`src/rtl/secded_pkg.sv`:
```
// rtl/secded_pkg.sv - Shared types and codeword layout constants for the SECDED controller
package secded_pkg;

    localparam int PALABRA_W = 8;
    localparam int DATO_W    = 4;
    localparam int SIND_W    = 3;

    // Hamming positions inside palabra_rx; bit 0 carries overall even parity
    localparam int POS_P1 = 1;
    localparam int POS_P2 = 2;
    localparam int POS_D0 = 3;
    localparam int POS_P4 = 4;
    localparam int POS_D1 = 5;
    localparam int POS_D2 = 6;
    localparam int POS_D3 = 7;

    typedef enum logic [1:0] {
        ESPERA     = 2'd0,
        CALCULO    = 2'd1,
        CORRECCION = 2'd2,
        ENTREGA    = 2'd3
    } estado_t;

endpackage

```
`src/rtl/sindrome_secded.sv`:
```
// rtl/sindrome_secded.sv - Combinational syndrome and global parity of a SECDED codeword
module sindrome_secded
    import secded_pkg::*;
(
    input  logic [PALABRA_W-1:0] palabra_i,
    output logic [SIND_W-1:0]    sindrome_o,
    output logic                 global_o
);

    // Each syndrome bit re-checks the Hamming positions whose index has that bit set
    always_comb begin
        sindrome_o[0] = palabra_i[POS_P1] ^ palabra_i[POS_D0] ^ palabra_i[POS_D1] ^ palabra_i[POS_D3];
        sindrome_o[1] = palabra_i[POS_P2] ^ palabra_i[POS_D0] ^ palabra_i[POS_D2] ^ palabra_i[POS_D3];
        sindrome_o[2] = palabra_i[POS_P4] ^ palabra_i[POS_D1] ^ palabra_i[POS_D2] ^ palabra_i[POS_D3];
        global_o      = ^palabra_i;
    end

endmodule

```
`src/rtl/controlador_secded.sv`:
```
// rtl/controlador_secded.sv - SECDED decode controller; optional error counters under CONTADORES_EN
module controlador_secded
    import secded_pkg::*;
#(
    parameter int CUENTA_W = 8
) (
    input  logic                 clk,
    input  logic                 rst,
    input  logic                 entrada_valida,
    output logic                 entrada_lista,
    input  logic [PALABRA_W-1:0] palabra_rx,
    output logic                 salida_valida,
    input  logic                 salida_lista,
    output logic [DATO_W-1:0]    dato,
    output logic [SIND_W-1:0]    sindrome,
    output logic                 error_simple,
    output logic                 error_doble
`ifdef CONTADORES_EN
    ,
    output logic [CUENTA_W-1:0]  cuenta_simple,
    output logic [CUENTA_W-1:0]  cuenta_doble,
    input  logic                 borrar_cuentas
`endif
);

    estado_t               estado_q;
    logic                  entrada_lista_q;
    logic                  salida_valida_q;
    logic [PALABRA_W-1:0]  palabra_q;
    logic [SIND_W-1:0]     sind_q;
    logic                  g_q;
    logic [DATO_W-1:0]     dato_q;
    logic [SIND_W-1:0]     sindrome_q;
    logic                  error_simple_q;
    logic                  error_doble_q;

    logic [SIND_W-1:0]     sind_c;
    logic                  g_c;
    logic [PALABRA_W-1:0]  corregida;
    logic [DATO_W-1:0]     dato_d;
    logic                  error_simple_d;
    logic                  error_doble_d;

    sindrome_secded u_sindrome (
        .palabra_i  (palabra_q),
        .sindrome_o (sind_c),
        .global_o   (g_c)
    );

    // Odd overall parity flips the bit the syndrome points at (bit 0 when s=0);
    // even parity with a non-zero syndrome is a double error and stays uncorrected
    always_comb begin
        corregida      = palabra_q;
        error_simple_d = g_q;
        error_doble_d  = !g_q && (sind_q != '0);
        if (g_q) begin
            corregida = palabra_q ^ (PALABRA_W'(1) << sind_q);
        end
        dato_d = {corregida[POS_D3], corregida[POS_D2], corregida[POS_D1], corregida[POS_D0]};
    end

    // Four-phase pipeline: capture, syndrome, correction, hold until consumed
    always_ff @(posedge clk or posedge rst) begin
        if (rst) begin
            estado_q        <= ESPERA;
            entrada_lista_q <= 1'b1;
            salida_valida_q <= 1'b0;
            palabra_q       <= '0;
            sind_q          <= '0;
            g_q             <= 1'b0;
            dato_q          <= '0;
            sindrome_q      <= '0;
            error_simple_q  <= 1'b0;
            error_doble_q   <= 1'b0;
        end else begin
            case (estado_q)
                ESPERA: begin
                    if (entrada_valida) begin
                        palabra_q       <= palabra_rx;
                        entrada_lista_q <= 1'b0;
                        estado_q        <= CALCULO;
                    end
                end
                CALCULO: begin
                    sind_q   <= sind_c;
                    g_q      <= g_c;
                    estado_q <= CORRECCION;
                end
                CORRECCION: begin
                    dato_q          <= dato_d;
                    sindrome_q      <= sind_q;
                    error_simple_q  <= error_simple_d;
                    error_doble_q   <= error_doble_d;
                    salida_valida_q <= 1'b1;
                    estado_q        <= ENTREGA;
                end
                ENTREGA: begin
                    if (salida_lista) begin
                        salida_valida_q <= 1'b0;
                        entrada_lista_q <= 1'b1;
                        estado_q        <= ESPERA;
                    end
                end
                default: begin
                    estado_q <= ESPERA;
                end
            endcase
        end
    end

    assign entrada_lista = entrada_lista_q;
    assign salida_valida = salida_valida_q;
    assign dato          = dato_q;
    assign sindrome      = sindrome_q;
    assign error_simple  = error_simple_q;
    assign error_doble   = error_doble_q;

`ifdef CONTADORES_EN
    logic                handshake;
    logic [CUENTA_W-1:0] cuenta_simple_q;
    logic [CUENTA_W-1:0] cuenta_doble_q;

    assign handshake = (estado_q == ENTREGA) && salida_lista;

    // Saturating per-class counters; clearing wins over a same-edge increment
    always_ff @(posedge clk or posedge rst) begin
        if (rst) begin
            cuenta_simple_q <= '0;
            cuenta_doble_q  <= '0;
        end else if (borrar_cuentas) begin
            cuenta_simple_q <= '0;
            cuenta_doble_q  <= '0;
        end else if (handshake) begin
            if (error_simple_q && (cuenta_simple_q != '1)) begin
                cuenta_simple_q <= cuenta_simple_q + CUENTA_W'(1);
            end
            if (error_doble_q && (cuenta_doble_q != '1)) begin
                cuenta_doble_q <= cuenta_doble_q + CUENTA_W'(1);
            end
        end
    end

    assign cuenta_simple = cuenta_simple_q;
    assign cuenta_doble  = cuenta_doble_q;
`else
    logic [CUENTA_W-1:0] cuenta_unused;
    assign cuenta_unused = '0;
`endif

endmodule

```
`config.mk`:
```
export PLATFORM = asap7
export DESIGN_NAME = controlador_secded
export DESIGN_NICKNAME = d
export VERILOG_FILES = /design/src/rtl/secded_pkg.sv /design/src/rtl/sindrome_secded.sv /design/src/rtl/controlador_secded.sv
export SDC_FILE = /design/constraint.sdc
export NUM_CORES = 1
export LEC_CHECK = 0
export BUFFER_PORTS_ARGS = -buffer_cell BUFx2_ASAP7_75t_R
export CAP_MARGIN = 20
export CORE_UTILIZATION = 55
export CORNER = WC
export DETAILED_ROUTE_END_ITERATION = 16
export PLACE_DENSITY = 0.77
export SYNTH_ARGS = -nofsm -noshare
export SYNTH_HDL_FRONTEND = slang
export SYNTH_SLANG_ARGS = --single-unit
export TNS_END_PERCENT = 20
```
`constraint.sdc`:
```
# times in ps, capacitances in fF
create_clock -name clk -period 560 [get_ports clk]
set_clock_uncertainty 20 [all_clocks]
set_input_delay 112 -clock clk [delete_from_list [all_inputs] [get_ports clk]]
set_output_delay 112 -clock clk [all_outputs]
set_load 5 [all_outputs]
```
Yosys cells after proc, flatten, opt, wreduce, memory -nomap -nowiden

Cells that the tools add are included.

Output and inout port bits: 11
Logic and storage cells: 46
Input port bits: 12
Bits in registers: 25

Equality and inequality tests: 5
Shift-type cells: 1
Reduce and logical (&&, ||, !) cells: 11
Muxes and demuxes: 9
Bitwise logic cells: 10

Operator list:

| cell                                                | count |
|---|---|
| XOR 1 bit                                           | 9 |
| 2-to-1 mux 8 bit                                    | 1 |
| one-hot mux 2 bit (4 select lines)                  | 1 |
| parity 8 bit                                        | 1 |
| << shifter 1 x 3 -> 8 bit, first input constant     | 1 |
| XOR 8 bit                                           | 1 |
| AND reduction 2 bit                                 | 3 |
| equality test 2 bit, second input constant          | 2 |
| 2-to-1 mux 2 bit                                    | 2 |
| != test 2 bit, second input constant                | 2 |
| one-hot mux 1 bit (2 select lines)                  | 2 |
| nonzero test 2 bit                                  | 2 |
| 2-to-1 mux 1 bit                                    | 3 |
| AND reduction 3 bit                                 | 1 |
| nonzero test 3 bit                                  | 1 |
| equality test 2 x 1 -> 1 bit, second input constant | 1 |
| logical NOT 2 bit                                   | 1 |
| logical AND 1 bit                                   | 1 |
| logical NOT 1 bit                                   | 1 |

Depth between registers and ports, before layout

Gate-level depths: netlist of the first run.

Depth after elaboration: 3
Gate-level depth with buffers: 5

Modules after synthesis

A second synthesis of the first run with hierarchy kept.

Cell total of the unflattened synthesis: 135
Area, all modules: 20.441 µm²

By module, submodules not included:

| module             | area an instance (µm²) | cells an instance | seq. area each (µm²) | times used |
|---|---|---|---|---|
| controlador_secded | 18.619                 | 124               | 9.477                | 1 |
| sindrome_secded    | 1.822                  | 11                | 0.000                | 1 |

Worst setup path before layout of the first run

Ideal clock, no wire load.

Path kind: reg-to-reg
From: reg palabra_q[6]
To: reg g_q (netlist: error_simple_d)
Data arrival time: 279.2 ps
Setup time: 34.2 ps
Cell stages (with the launch flop): 5
Slack: 226.6 ps
Clock period less this slack: 333.4 ps
Buffers on the path: 0
Cell sequence: DFFASRHQNx1 -> XOR2x2 -> XNOR2x1 -> XNOR2x1 -> OA21x2

Word-level cells in the longest chain between the ends: 1

Ends and longest elaborated chain:

| item                     | line                     | source |
|---|---|---|
| start: declaration       | controlador_secded.sv:29 | `logic [PALABRA_W-1:0] palabra_q;` |
| start signal: assignment | controlador_secded.sv:79 | `palabra_q <= palabra_rx;` |
| parity 8 bit             | sindrome_secded.sv:15    | `global_o = ^palabra_i;` |
| end signal: assignment   | controlador_secded.sv:86 | `g_q <= g_c;` |
| end: declaration         | controlador_secded.sv:31 | `logic g_q;` |

Every way passes these cells.
A chain may end at the register's enable or synchronous reset.

Final worst setup path of the first run

From: reg estado_q[1]
To: reg dato_q[2] (netlist: dato[2])

Word-level cells in the longest chain between the ends: 1

Ends and longest elaborated chain:

| item                     | line                     | source |
|---|---|---|
| start: declaration       | controlador_secded.sv:26 | `estado_t estado_q;` |
| start signal: assignment | controlador_secded.sv:65 | `estado_q <= ESPERA;` |
| start signal: assignment | controlador_secded.sv:81 | `estado_q <= CALCULO;` |
| start signal: assignment | controlador_secded.sv:87 | `estado_q <= CORRECCION;` |
| equality test 2 bit      | controlador_secded.sv:76 | `case (estado_q)` |
| end signal: assignment   | controlador_secded.sv:90 | `dato_q <= dato_d;` |
| end: declaration         | controlador_secded.sv:32 | `logic [DATO_W-1:0] dato_q;` |

Every way passes these cells.

==> key figures, run 1 <==
Job
  – Max Cap Viol: 0

Cells and area
  – Nets: roughly 180
  – Most frequent cells in the layout: BUFx2 (26), DFFASRHQNx1 (25), TIEHIx1 (25)
  – Area of the multi-input gates: between 8 and 9 um^2
  – Most common cell after layout, fill and taps aside: BUFx2
  – Share of layout cells above drive strength 1: 0.382
  – Post-route cell area: 22.8 um^2
  – FILL cells: 190
  – Sequential Area: 9.48 um^2
  – Area growth syn-to-layout: 22.2%
  – Ant diodes: 0

Timing
  – # setup viols final: 0
  – Worst rel slew slack: 0.238
  – FMAX: 2.46 GHz
  – Minimum clock period: 406 ps
  – Worst Max-Slew Pin Slew: 244 ps
  – Max Slew Vio Count: 0
  – RSZ-0062 raised after global routing: no
  – Setup Total Neg Slack: 0 ps
  – Endpoints failing hold: 0
  – Final period util: 0.725

Synth
  – Xor/xnor share of the synthesized area: 0.131
  – Synthesis warning total: 1
  – Avg Cell Area, Syn: about 0.15 um^2
  – Mapped Area: 18.7 um^2
  – Yosys cell types: 18
  – Complex-gate fraction of the synthesized area: 0.158
  – Post-synth top area cell: DFFASRHQNx1
  – Adder-cell share of the synthesized area: 0
  – Synth Register Bits: 25
  – Synth top area share: 0.507
  – Top post-synthesis cells by area: DFFASRHQNx1 (51%), OA21x2 (9.8%), NAND2x1 (6.1%), XOR2x2 (6.0%), XNOR2x2 (4.3%)
  – Post-synthesis sequential area ratio: 0.507
  – Largest family of logic cells by synthesized area: compound AO/OA/AOI/OAI gates
  – Fraction of the mapped netlist area in simple logic gates: 0.147
  – Cells after Synth: between 100 and 150

Route
  – Via count: 1,135
  – DR iter-0 viols: 18
  – WL final: 273 um
  – First-pass iteration count of the detailed router: 3
  – DRC viols: 0
  – Routed length per instance: 1.29 um
  – Vias per Instance: ~5.4
  – Final ANT Viol Nets: 0

Global route
  – GR Layer Usage M3: 0.140
  – M4 Resource Use GR: 0.0188
  – Most Crowded Layer GR: M3
  – Gr ovfl total: 0
  – Total track usage: 0.0614
  – Largest net degree at the start of global routing: 20
  – M2 usage: 0.121
  – Number of global-route vias before repair: between 1,000 and 1,500
  – First-pass GRT wire length: 479 um

Clock tree
  – Clk root buf: BUFx2
  – Clock sinks: 25
  – Worst-skew pair later-pin latency: roughly 72 ps
  – TritonCTS Buffers: 3
  – Post-CTS setup buffer count: 0
  – CTS Buffer Depth: 2
  – CTS H-Tree Depth: 1
  – Clock-pin slew on the worst setup and hold paths: about 65 ps
  – CTS Hold Buffers Added: 0
  – CTS resizes: 0
  – TritonCTS clock tree: done

Critical path
  – Max incr delay on CP: about 170 ps
  – R2R cell count: 4
  – Required @ worst endpoint: between 500 and 600 ps
  – Crit path launch: estado_q[1]
  – CP endpoint kind: register
  – Critical path class: reg -> reg
  – CP Max Fanout: 14
  – Crit-path slowest cell: DFFASRHQNx1
  – CP Launch Type: register
  – CP cell instances: INVx1, NAND2x1, AND2x2, AO21x1
  – Crit path DAT: between 400 and 500 ps
  – Reg2reg start: estado_q[1]

Placed design
  – Gpl congestion: 0.462
  – Post-DP HPWL: ~230 um
  – Placed cell areas: approximately 22 um^2
  – I/O Buffers: 22

Die
  – Io pins: 23
  – Die Ht: ~7.8 um
  – Die area: 61.3 um^2
  – Core Footprint: ~33 um^2
  – Chip width: around 7.8 um
  – FP Rows: 21
  – Initial Utilization: 0.570

Min path
  – Hold Path Depth: 2
  – Hold crit path type: in -> reg
  – Hold_sp: palabra_rx[6]

Run status
  – Status: complete, no violations

Pwr
  – PD cells: around 12,000 nW/um^2
  – VDD IR-drop max: 7.16 mV
  – Static Leak: 190 nW
## path summary, 6_finish.rpt
| kind | end | slack (ps) |
|---|---|---|
| max | dato[2] | 154 |
| min | palabra_q[6] | 40 |
| max reg2reg | dato[2] | 154 |
| min reg2reg | error_doble | 61 |
| max in group asynchronous | sind_q[2] | 311 |
| min in group asynchronous | palabra_q[0] | 68 |
## worst max-delay path: cells and delay by family (launching register included)
family	cells	cell delay [ps]
AND/OR/NAND/NOR	2	107
buffers and inverters	1	60
AO/OA/AOI/OAI	1	23
flip-flops	1	171
## routing by layer
layer  part of all wire  wire [um]
M7                    0          0
M6                    0          0
M5                0.037         10
M4                0.055         15
M3                 0.55        150
M2                 0.36         97
## synth_stat cells
library cell / number
OR4x1: 4
TIEHIx1: 1
OR3x1: 5
AND2x2: 6
XNOR2x2: 5
XOR2x2: 7
AO21x2: 1
BUFx2: 1
NAND2x2: 1
NAND2x1: 13
OAI21x1: 2
OA21x2: 18
INVx1: 18
AND3x1: 1
BUFx6f: 1
AO21x1: 9
DFFASRHQNx1: 25
XNOR2x1: 3
## per-stage QoR
step | instances | util | setup slack (ps) | hold WS (ps) | power [mW]
2_1_floorplan | 145 | - | 227 | 59.1 | 0.227
3_3_place_gp | 208 | 0.684 | 178 | 62.3 | 0.244
3_5_place_dp | 208 | 0.684 | 169 | 64.9 | 0.247
4_1_cts | 212 | 0.697 | 158 | 40.0 | 0.268
5_1_grt | 212 | 0.697 | 140 | 35.8 | 0.277
6_report | 212 | 0.697 | 154 | 39.9 | 0.267
## kinds of logic after synthesis
logic type | Yosys count
and+or+nand+nor | 30
DFF | 25
AOI/OAI and AO/OA | 30
buffers and inverters | 20
xor gates and xnor gates | 15
other | 1
## registers in the layout (all words and copies together) (netlist names)
signal and count:
dato 4, estado_q 2, sind_q 3, entrada_lista 1, salida_valida 1, error_simple_d 1, error_simple 1, sindrome 3
error_doble 1, palabra_q 8
## report_power, final
part           leakage [nW]  switching (mW)  internal [mW]  total [mW]
Sequential             66.2          0.0198         0.0737      0.0936
Combinational           116          0.0674         0.0836       0.151
Clock                  7.07          0.0122         0.0102      0.0225
## area by class of cell
type                       count  share of cell area
clock buffer                   4              0.0185
inverter                      18              0.0345
multi-input combinational     75               0.357
sequential                    25               0.415
tap                           42              0.0536
tie                           25              0.0479
timing repair buffer          23              0.0734
Note: power is estimated with default switching activity, not from simulation.
==> run 2: changes to the inputs <==
--- a/config.mk
+++ b/config.mk
@@ -5,6 +5,7 @@
 export SDC_FILE = /design/constraint.sdc
 export NUM_CORES = 1
 export LEC_CHECK = 0
+export ABC_AREA = 1
 export BUFFER_PORTS_ARGS = -buffer_cell BUFx2_ASAP7_75t_R
 export CAP_MARGIN = 20
 export CORE_UTILIZATION = 55
==> constraint.sdc (replaced) <==
# times in ps, capacitances in fF
create_clock -name clk -period 405 [get_ports clk]
set_clock_uncertainty 20 [all_clocks]
set_input_delay 81 -clock clk [delete_from_list [all_inputs] [get_ports clk]]
set_output_delay 81 -clock clk [all_outputs]
set_load 5 [all_outputs]
==> run 2 against run 1 <==
Compared with the run above: worst setup slack lost 130 ps; first-iteration DRC count shrank 22%; final area grew 1.9%; largest cell class unchanged; highest routed layer unchanged.
==> key figures, run 2 <==
Run status
  – Status: complete, no violations (unchanged)

Synth
  – Top_reg_cell synth: DFFASRHQNx1 (unchanged)
  – Avg Cell Area, Syn: 0.155 um^2 (was 0.154 um^2)
  – Synth Register Bits: 25 (unchanged)
  – Cells after Synth: 124 (was 121)
  – Synth top cells by count: DFFASRHQNx1 (25), INVx1 (20), AO21x1 (12) (was DFFASRHQNx1 (25), INVx1 (18), OA21x2 (18))
  – Top post-synthesis cells by area: DFFASRHQNx1 (49%), XOR2x2 (9.2%), AO21x1 (5.5%), INVx1 (4.6%), OA21x2 (4.3%) (was DFFASRHQNx1 (51%), OA21x2 (9.8%), NAND2x1 (6.1%), XOR2x2 (6.0%), XNOR2x2 (4.3%))
  – Post-synth top area cell: DFFASRHQNx1 (unchanged)
  – Post-synth ARST share: 1.00 (unchanged)
  – Synth top area share: 0.495 (was 0.507)
  – Post-synthesis sequential area ratio: 0.495 (was 0.507)
  – Yosys cell types: 24 (was 18)
  – Synthesis warning total: 1 (unchanged)
  – Mapped Area: 19.2 um^2 (was 18.7 um^2)
  – Count leader, synth: DFFASRHQNx1 (unchanged)

Placed design
  – Placed insts: 215 (was 208)
  – Placed cell areas: 22.8 um^2 (was 22.4 um^2)
  – Post-DP HPWL: 238 um (was 226 um)
  – Gpl congestion: 0.490 (was 0.462)
  – I/O Buffers: 22 (unchanged)

Critical path
  – Crit-path slowest cell: DFFASRHQNx1 (unchanged)
  – Critical path class: reg -> reg (unchanged)
  – Crit path DAT: 405 ps (was 434 ps)
  – CP cell instances: INVx1, BUFx3, NOR2x2, INVx1, AO21x1, OAI22x1 (was INVx1, NAND2x1, AND2x2, AO21x1)
  – Worst reg2reg setup slack: 24 ps (was 154 ps)
  – CP endpoint kind: register (unchanged)
  – Required @ worst endpoint: 429 ps (was 588 ps)
  – Most used cell, CP: INVx1
  – Reg2reg start: estado_q[1] (unchanged)
  – CP Max Fanout: 7 (was 14)
  – Max incr delay on CP: 109 ps (was 171 ps)
  – CP Launch Type: register (unchanged)
  – RR Endpoint: sind_q[0] (was dato[2])
  – R2R cell count: 6 (was 4)

Timing
  – Endpoints failing hold: 0 (unchanged)
  – RSZ-0062 raised after global routing: no (unchanged)
  – FMAX: 2.62 GHz (was 2.46 GHz)
  – Minimum clock period: 381 ps (was 406 ps)
  – Max Slew Vio Count: 0 (unchanged)
  – Worst Max-Slew Pin Slew: 127 ps (was 244 ps)
  – Worst rel slew slack: 0.602 (was 0.238)
  – Setup Total Neg Slack: 0 ps (unchanged)
  – Hold WS: 1.01 ps (was 39.9 ps)
  – # setup viols final: 0 (unchanged)
  – Final period util: 0.942 (was 0.725)

Die
  – Io pins: 23 (unchanged)
  – Chip width: 7.90 um (was 7.83 um)
  – Core Footprint: 33.1 um^2 (was 32.8 um^2)
  – Initial Utilization: 0.579 (was 0.570)
  – Die Ht: 7.90 um (was 7.83 um)
  – FP Rows: 21 (unchanged)
  – Die area: 62.4 um^2 (was 61.3 um^2)

Cells and area
  – Max reg flops: 8 (unchanged)
  – FILL cells: 185 (was 190)
  – Area of the multi-input gates: 7.77 um^2 (was 8.15 um^2)
  – Most common cell after layout, fill and taps aside: BUFx2 (unchanged)
  – Sequential Area: 9.48 um^2 (unchanged)
  – Ant diodes: 0 (unchanged)
  – Most frequent cells in the layout: BUFx2 (30), DFFASRHQNx1 (25), TIEHIx1 (25) (was BUFx2 (26), DFFASRHQNx1 (25), TIEHIx1 (25))
  – Share of layout cells above drive strength 1: 0.333 (was 0.382)
  – Largest reg by FF count: palabra_q (unchanged)
  – Post-route insts no fill: 219 (was 212)
  – Area growth syn-to-layout: 21.4% (was 22.2%)
  – Post-route cell area: 23.3 um^2 (was 22.8 um^2)
  – Nets: 190 (was 183)

Pwr
  – PD cells: 16,100 nW/um^2 (was 11,700 nW/um^2)
  – Static Leak: 193 nW (was 190 nW)
  – VDD IR-drop max: 10.1 mV (was 7.16 mV)
  – Tot Pwr: 0.375 mW (was 0.267 mW)

Route
  – M2 wire length: 99 um (was 97 um)
  – Via count: 1,142 (was 1,135)
  – Routed length per instance: 1.33 um (was 1.29 um)
  – DRC viols: 0 (unchanged)
  – Final ANT Viol Nets: 0 (unchanged)
  – First-pass iteration count of the detailed router: 2 (was 3)
  – WL final: 292 um (was 273 um)
  – Routed M4 length: 23 um (was 15 um)
  – DR iter-0 viols: 14 (was 18)
  – M3 Wirelength: 159 um (was 150 um)
  – Vias per Instance: 5.21 (was 5.35)

Clock tree
  – CTS H-Tree Depth: 1 (unchanged)
  – CTS Buffer Depth: 2 (unchanged)
  – CTS Hold Buffers Added: 0 (unchanged)
  – Post-CTS setup buffer count: 0 (unchanged)
  – Clock-pin slew on the worst setup and hold paths: 66 ps (was 65 ps)
  – CTS resizes: 0 (unchanged)
  – Clock sinks: 25 (unchanged)
  – Worst-skew pair later-pin latency: 74 ps (was 72 ps)
  – TritonCTS Buffers: 3 (unchanged)
  – TritonCTS clock tree: done (unchanged)
  – Clk root buf: BUFx2 (unchanged)

Global route
  – Gr ovfl total: 0 (unchanged)
  – First-pass GRT wire length: 505 um (was 479 um)
  – Number of global-route vias before repair: 1,185 (was 1,137)
  – Largest net degree at the start of global routing: 18 (was 20)
  – Total track usage: 0.0650 (was 0.0614)

Job
  – Max Cap Viol: 0 (unchanged)

Min path
  – Hold crit path type: in -> async (was in -> reg)
## run 2: cell count changes in the layout (fill, tap and decap cells not counted), moves of 4 or more
cell,previous run,this run
OA21x2,18,8
NOR2x1,0,8
AND2x2,6,0
AND4x1,0,4
BUFx2,26,30
NAND2x1,13,9
OR4x1,4,0
XOR2x2,7,11
## run 2: critical path: cells and delay by family (launching register included)
kind            cells  cell delay [ps]
compound gates      2               61
buf+inv             3              126
flops               1              109
simple gates        1               35
## run 2: worst max path at each step
stage               cells past startpoint            to         from
global placement                        6     sind_q[0]  estado_q[1]
floorplan                               7  palabra_q[3]  estado_q[0]
global route                            6     sind_q[0]  estado_q[1]
detailed placement                      6     sind_q[0]  estado_q[1]
finish                                  6     sind_q[0]  estado_q[1]
CTS                                     6     sind_q[0]  estado_q[1]
## run 2: metal layers
metal  global-route usage  share of wire  vias to the layer above
M7                      0              0                        -
M6                      0              0                        0
M5                 0.0214          0.034                        0
M4                 0.0248          0.079                       15
M3                  0.147           0.54                       44
M2                  0.124           0.34                      612
M1                      -              -                      471
## run 2: logic make-up after synthesis
family / Yosys count / synth area share
DFF: 25 / 0.495
buffers and inverters: 27 / 0.0974
xor gates and xnor gates: 14 / 0.117
and+or+nand+nor: 28 / 0.134
other: 1 / 0.00228
AOI/OAI and AO/OA: 29 / 0.154
## run 2: layout make-up
type / instances / share of cell area
Clock buffer: 4 / 0.0182
Inverter: 22 / 0.0445
Tie cell: 25 / 0.0470
Tap cell: 42 / 0.0527
Multi-Input combinational cell: 71 / 0.334
Sequential cell: 25 / 0.408
Timing Repair Buffer: 30 / 0.0959
## run 2: metrics by stage
stage	worst slack (ps)	utilization
global route	11.4	0.703
global placement	40.8	0.690
CTS	26.3	0.703
finish	23.7	0.703
detailed placement	35.9	0.690
floorplan	54.0	-
## run 2: where the power goes
part           internal (mW)  switching (mW)  leakage, nW
clock network         0.0141          0.0170         7.07
registers              0.101          0.0217         62.4
logic                  0.113           0.108          123
==> run 3: changes to the inputs <==
--- a/config.mk
+++ b/config.mk
@@ -11,7 +11,7 @@
 export CORE_UTILIZATION = 55
 export CORNER = WC
 export DETAILED_ROUTE_END_ITERATION = 16
-export PLACE_DENSITY = 0.77
+export PLACE_DENSITY = 0.84
 export SYNTH_ARGS = -nofsm -noshare
 export SYNTH_HDL_FRONTEND = slang
 export SYNTH_SLANG_ARGS = --single-unit
==> run 3 against run 2 <==
Compared with the run above: die area unchanged; final area down 0.94%; worst setup slack better by 9.7 ps; register-to-register slack better by 9.7 ps; first-iteration DRC count up 14%; utilization down 0.66 points; global-route usage down 0.30 points; critical path type unchanged; largest cell class unchanged; largest power group unchanged.
==> key figures, run 3 (synthesis gave the netlist of run 2 again) <==
Clock tree
  – CTS Hold Buffers Added: 0 (unchanged)
  – Clock-pin slew on the worst setup and hold paths: 60 ps (was 66 ps)
  – Post-CTS setup buffer count: 0 (unchanged)
  – Worst-skew pair later-pin latency: 71 ps (was 74 ps)
  – CTS resizes: 0 (unchanged)
  – TritonCTS Buffers: 3 (unchanged)
  – CTS H-Tree Depth: 1 (unchanged)
  – TritonCTS clock tree: done (unchanged)
  – CTS Buffer Depth: 2 (unchanged)
  – Clock sinks: 25 (unchanged)
  – Clk root buf: BUFx2 (unchanged)

Timing
  – Endpoints failing hold: 0 (unchanged)
  – Max Slew Vio Count: 0 (unchanged)
  – RSZ-0062 raised after global routing: no (unchanged)
  – Worst Max-Slew Pin Slew: 131 ps (was 127 ps)
  – Minimum clock period: 372 ps (was 381 ps)
  – FMAX: 2.69 GHz (was 2.62 GHz)
  – # setup viols final: 0 (unchanged)
  – Worst rel slew slack: 0.591 (was 0.602)
  – Final period util: 0.918 (was 0.942)
  – Setup Total Neg Slack: 0 ps (unchanged)

Critical path
  – CP endpoint kind: register (unchanged)
  – Crit path DAT: 398 ps (was 405 ps)
  – Critical path class: reg -> reg (unchanged)
  – Required @ worst endpoint: 431 ps (was 429 ps)
  – WP buf/inv: 2 (was 3)
  – CP Launch Type: register (unchanged)
  – Cell family with most CP delay: flip-flops (was buffers and inverters)
  – CP Max Fanout: 17 (was 7)
  – CP cell instances: INVx5, OR3x1, BUFx3, NAND2x1, OA21x2 (was INVx1, BUFx3, NOR2x2, INVx1, AO21x1, OAI22x1)
  – Crit-path slowest cell: DFFASRHQNx1 (unchanged)
  – Max incr delay on CP: 139 ps (was 109 ps)

Die
  – FP Rows: 21 (unchanged)
  – Chip width: 7.90 um (unchanged)
  – Core Footprint: 33.1 um^2 (unchanged)
  – Die Ht: 7.90 um (unchanged)
  – Die area: 62.4 um^2 (unchanged)
  – Io pins: 23 (unchanged)
  – Initial Utilization: 0.579 (unchanged)

Pwr
  – VDD IR-drop max: 10.4 mV (was 10.1 mV)
  – Static Leak: 188 nW (was 193 nW)
  – PD cells: 15,900 nW/um^2 (was 16,100 nW/um^2)

Global route
  – Number of global-route vias before repair: 1,165 (was 1,185)
  – Total track usage: 0.0620 (was 0.0650)
  – Largest net degree at the start of global routing: 18 (unchanged)
  – Gr ovfl total: 0 (unchanged)
  – First-pass GRT wire length: 485 um (was 505 um)

Run status
  – Status: complete, no violations (unchanged)

Route
  – Final ANT Viol Nets: 0 (unchanged)
  – Routed length per instance: 1.26 um (was 1.33 um)
  – DRC viols: 0 (unchanged)
  – M2 wire length: 88 um (was 99 um)
  – Vias per Instance: 5.29 (was 5.21)
  – Via count: 1,154 (was 1,142)
  – Max Used Layer: M5 (unchanged)
  – DR iter-0 viols: 16 (was 14)
  – First-pass iteration count of the detailed router: 4 (was 2)
  – M3 Wirelength: 151 um (was 159 um)
  – Routed M4 length: 28 um (was 23 um)
  – WL final: 275 um (was 292 um)

Cells and area
  – Largest reg by FF count: palabra_q (unchanged)
  – Nets: 189 (was 190)
  – Max reg flops: 8 (unchanged)
  – Most common cell after layout, fill and taps aside: BUFx2 (unchanged)
  – Area growth syn-to-layout: 20.2% (was 21.4%)
  – Ant diodes: 0 (unchanged)
  – Most frequent cells in the layout: BUFx2 (31), DFFASRHQNx1 (25), TIEHIx1 (25) (was BUFx2 (30), DFFASRHQNx1 (25), TIEHIx1 (25))
  – Post-route insts no fill: 218 (was 219)
  – Share of layout cells above drive strength 1: 0.330 (was 0.333)

Min path
  – Hold crit path type: in -> async (unchanged)

Placed design
  – Gpl congestion: 0.480 (was 0.490)
  – Post-DP HPWL: 237 um (was 238 um)
  – I/O Buffers: 22 (unchanged)
  – Placed insts: 214 (was 215)

Job
  – Max Cap Viol: 0 (unchanged)
run 3: cell types whose count changed in the layout (fill, tap and decap cells not counted):
cell / delta
BUFx10: -1
BUFx2: +1
BUFx3: -1
run 3: per-layer routing:
metal / global-route usage / vias to the layer above
M6: 0 / 0
M1: - / 469
M3: 0.138 / 49
M4: 0.0289 / 11
M7: 0 / -
M5: 0.0179 / 0
M2: 0.119 / 625
run 3: path summary, 6_finish.rpt:
path	slack [ps]	cells past startpoint	to	start
worst max-delay path	33	5	palabra_q[3]	estado_q[0]
worst min-delay path	6	2	palabra_q[4]	rst
worst max register to register	33	5	palabra_q[3]	estado_q[0]
worst min register to register	62	1	error_simple	error_simple
max in group asynchronous	240	3	error_doble	rst
min in group clk	11	2	palabra_q[5]	palabra_rx[5]
run 3: layout make-up:
| class | count | area [um^2] |
|---|---|---|
| clock buffer | 4 | 0.292 |
| timing repair buffer | 29 | 2.14 |
| inverter | 22 | 1.04 |
| multi-input combinational | 71 | 7.77 |
| tap | 42 | 1.22 |
| sequential | 25 | 9.48 |
| tie | 25 | 1.09 |
| fill | 174 | 10.0 |
run 3: metrics by stage:
stage                     utilization  setup slack (ps)  hold WS, ps  area [um^2]  power [mW]
after floorplan                     -              54.0         61.1         20.2       0.322
after global placement          0.688              51.8         64.7         22.7       0.341
after detailed placement        0.688              46.3         65.1         22.7       0.345
after CTS                       0.697              36.9         5.83         23.0       0.368
after global routing            0.697              20.1         5.85         23.0       0.380
final                           0.697              33.4         6.00         23.0       0.365
run 3: power by group:
part           internal (mW)  switching (mW)
clock                0.00786          0.0157
sequential             0.101          0.0222
combinational          0.112           0.107
total                  0.221           0.145
run 3: worst register-to-register path, stage by stage, from the launching register on:
cell,delay (ps)
DFFASRHQNx1,139
INVx5,25
OR3x1,48
BUFx3,51
NAND2x1,28
OA21x2,36
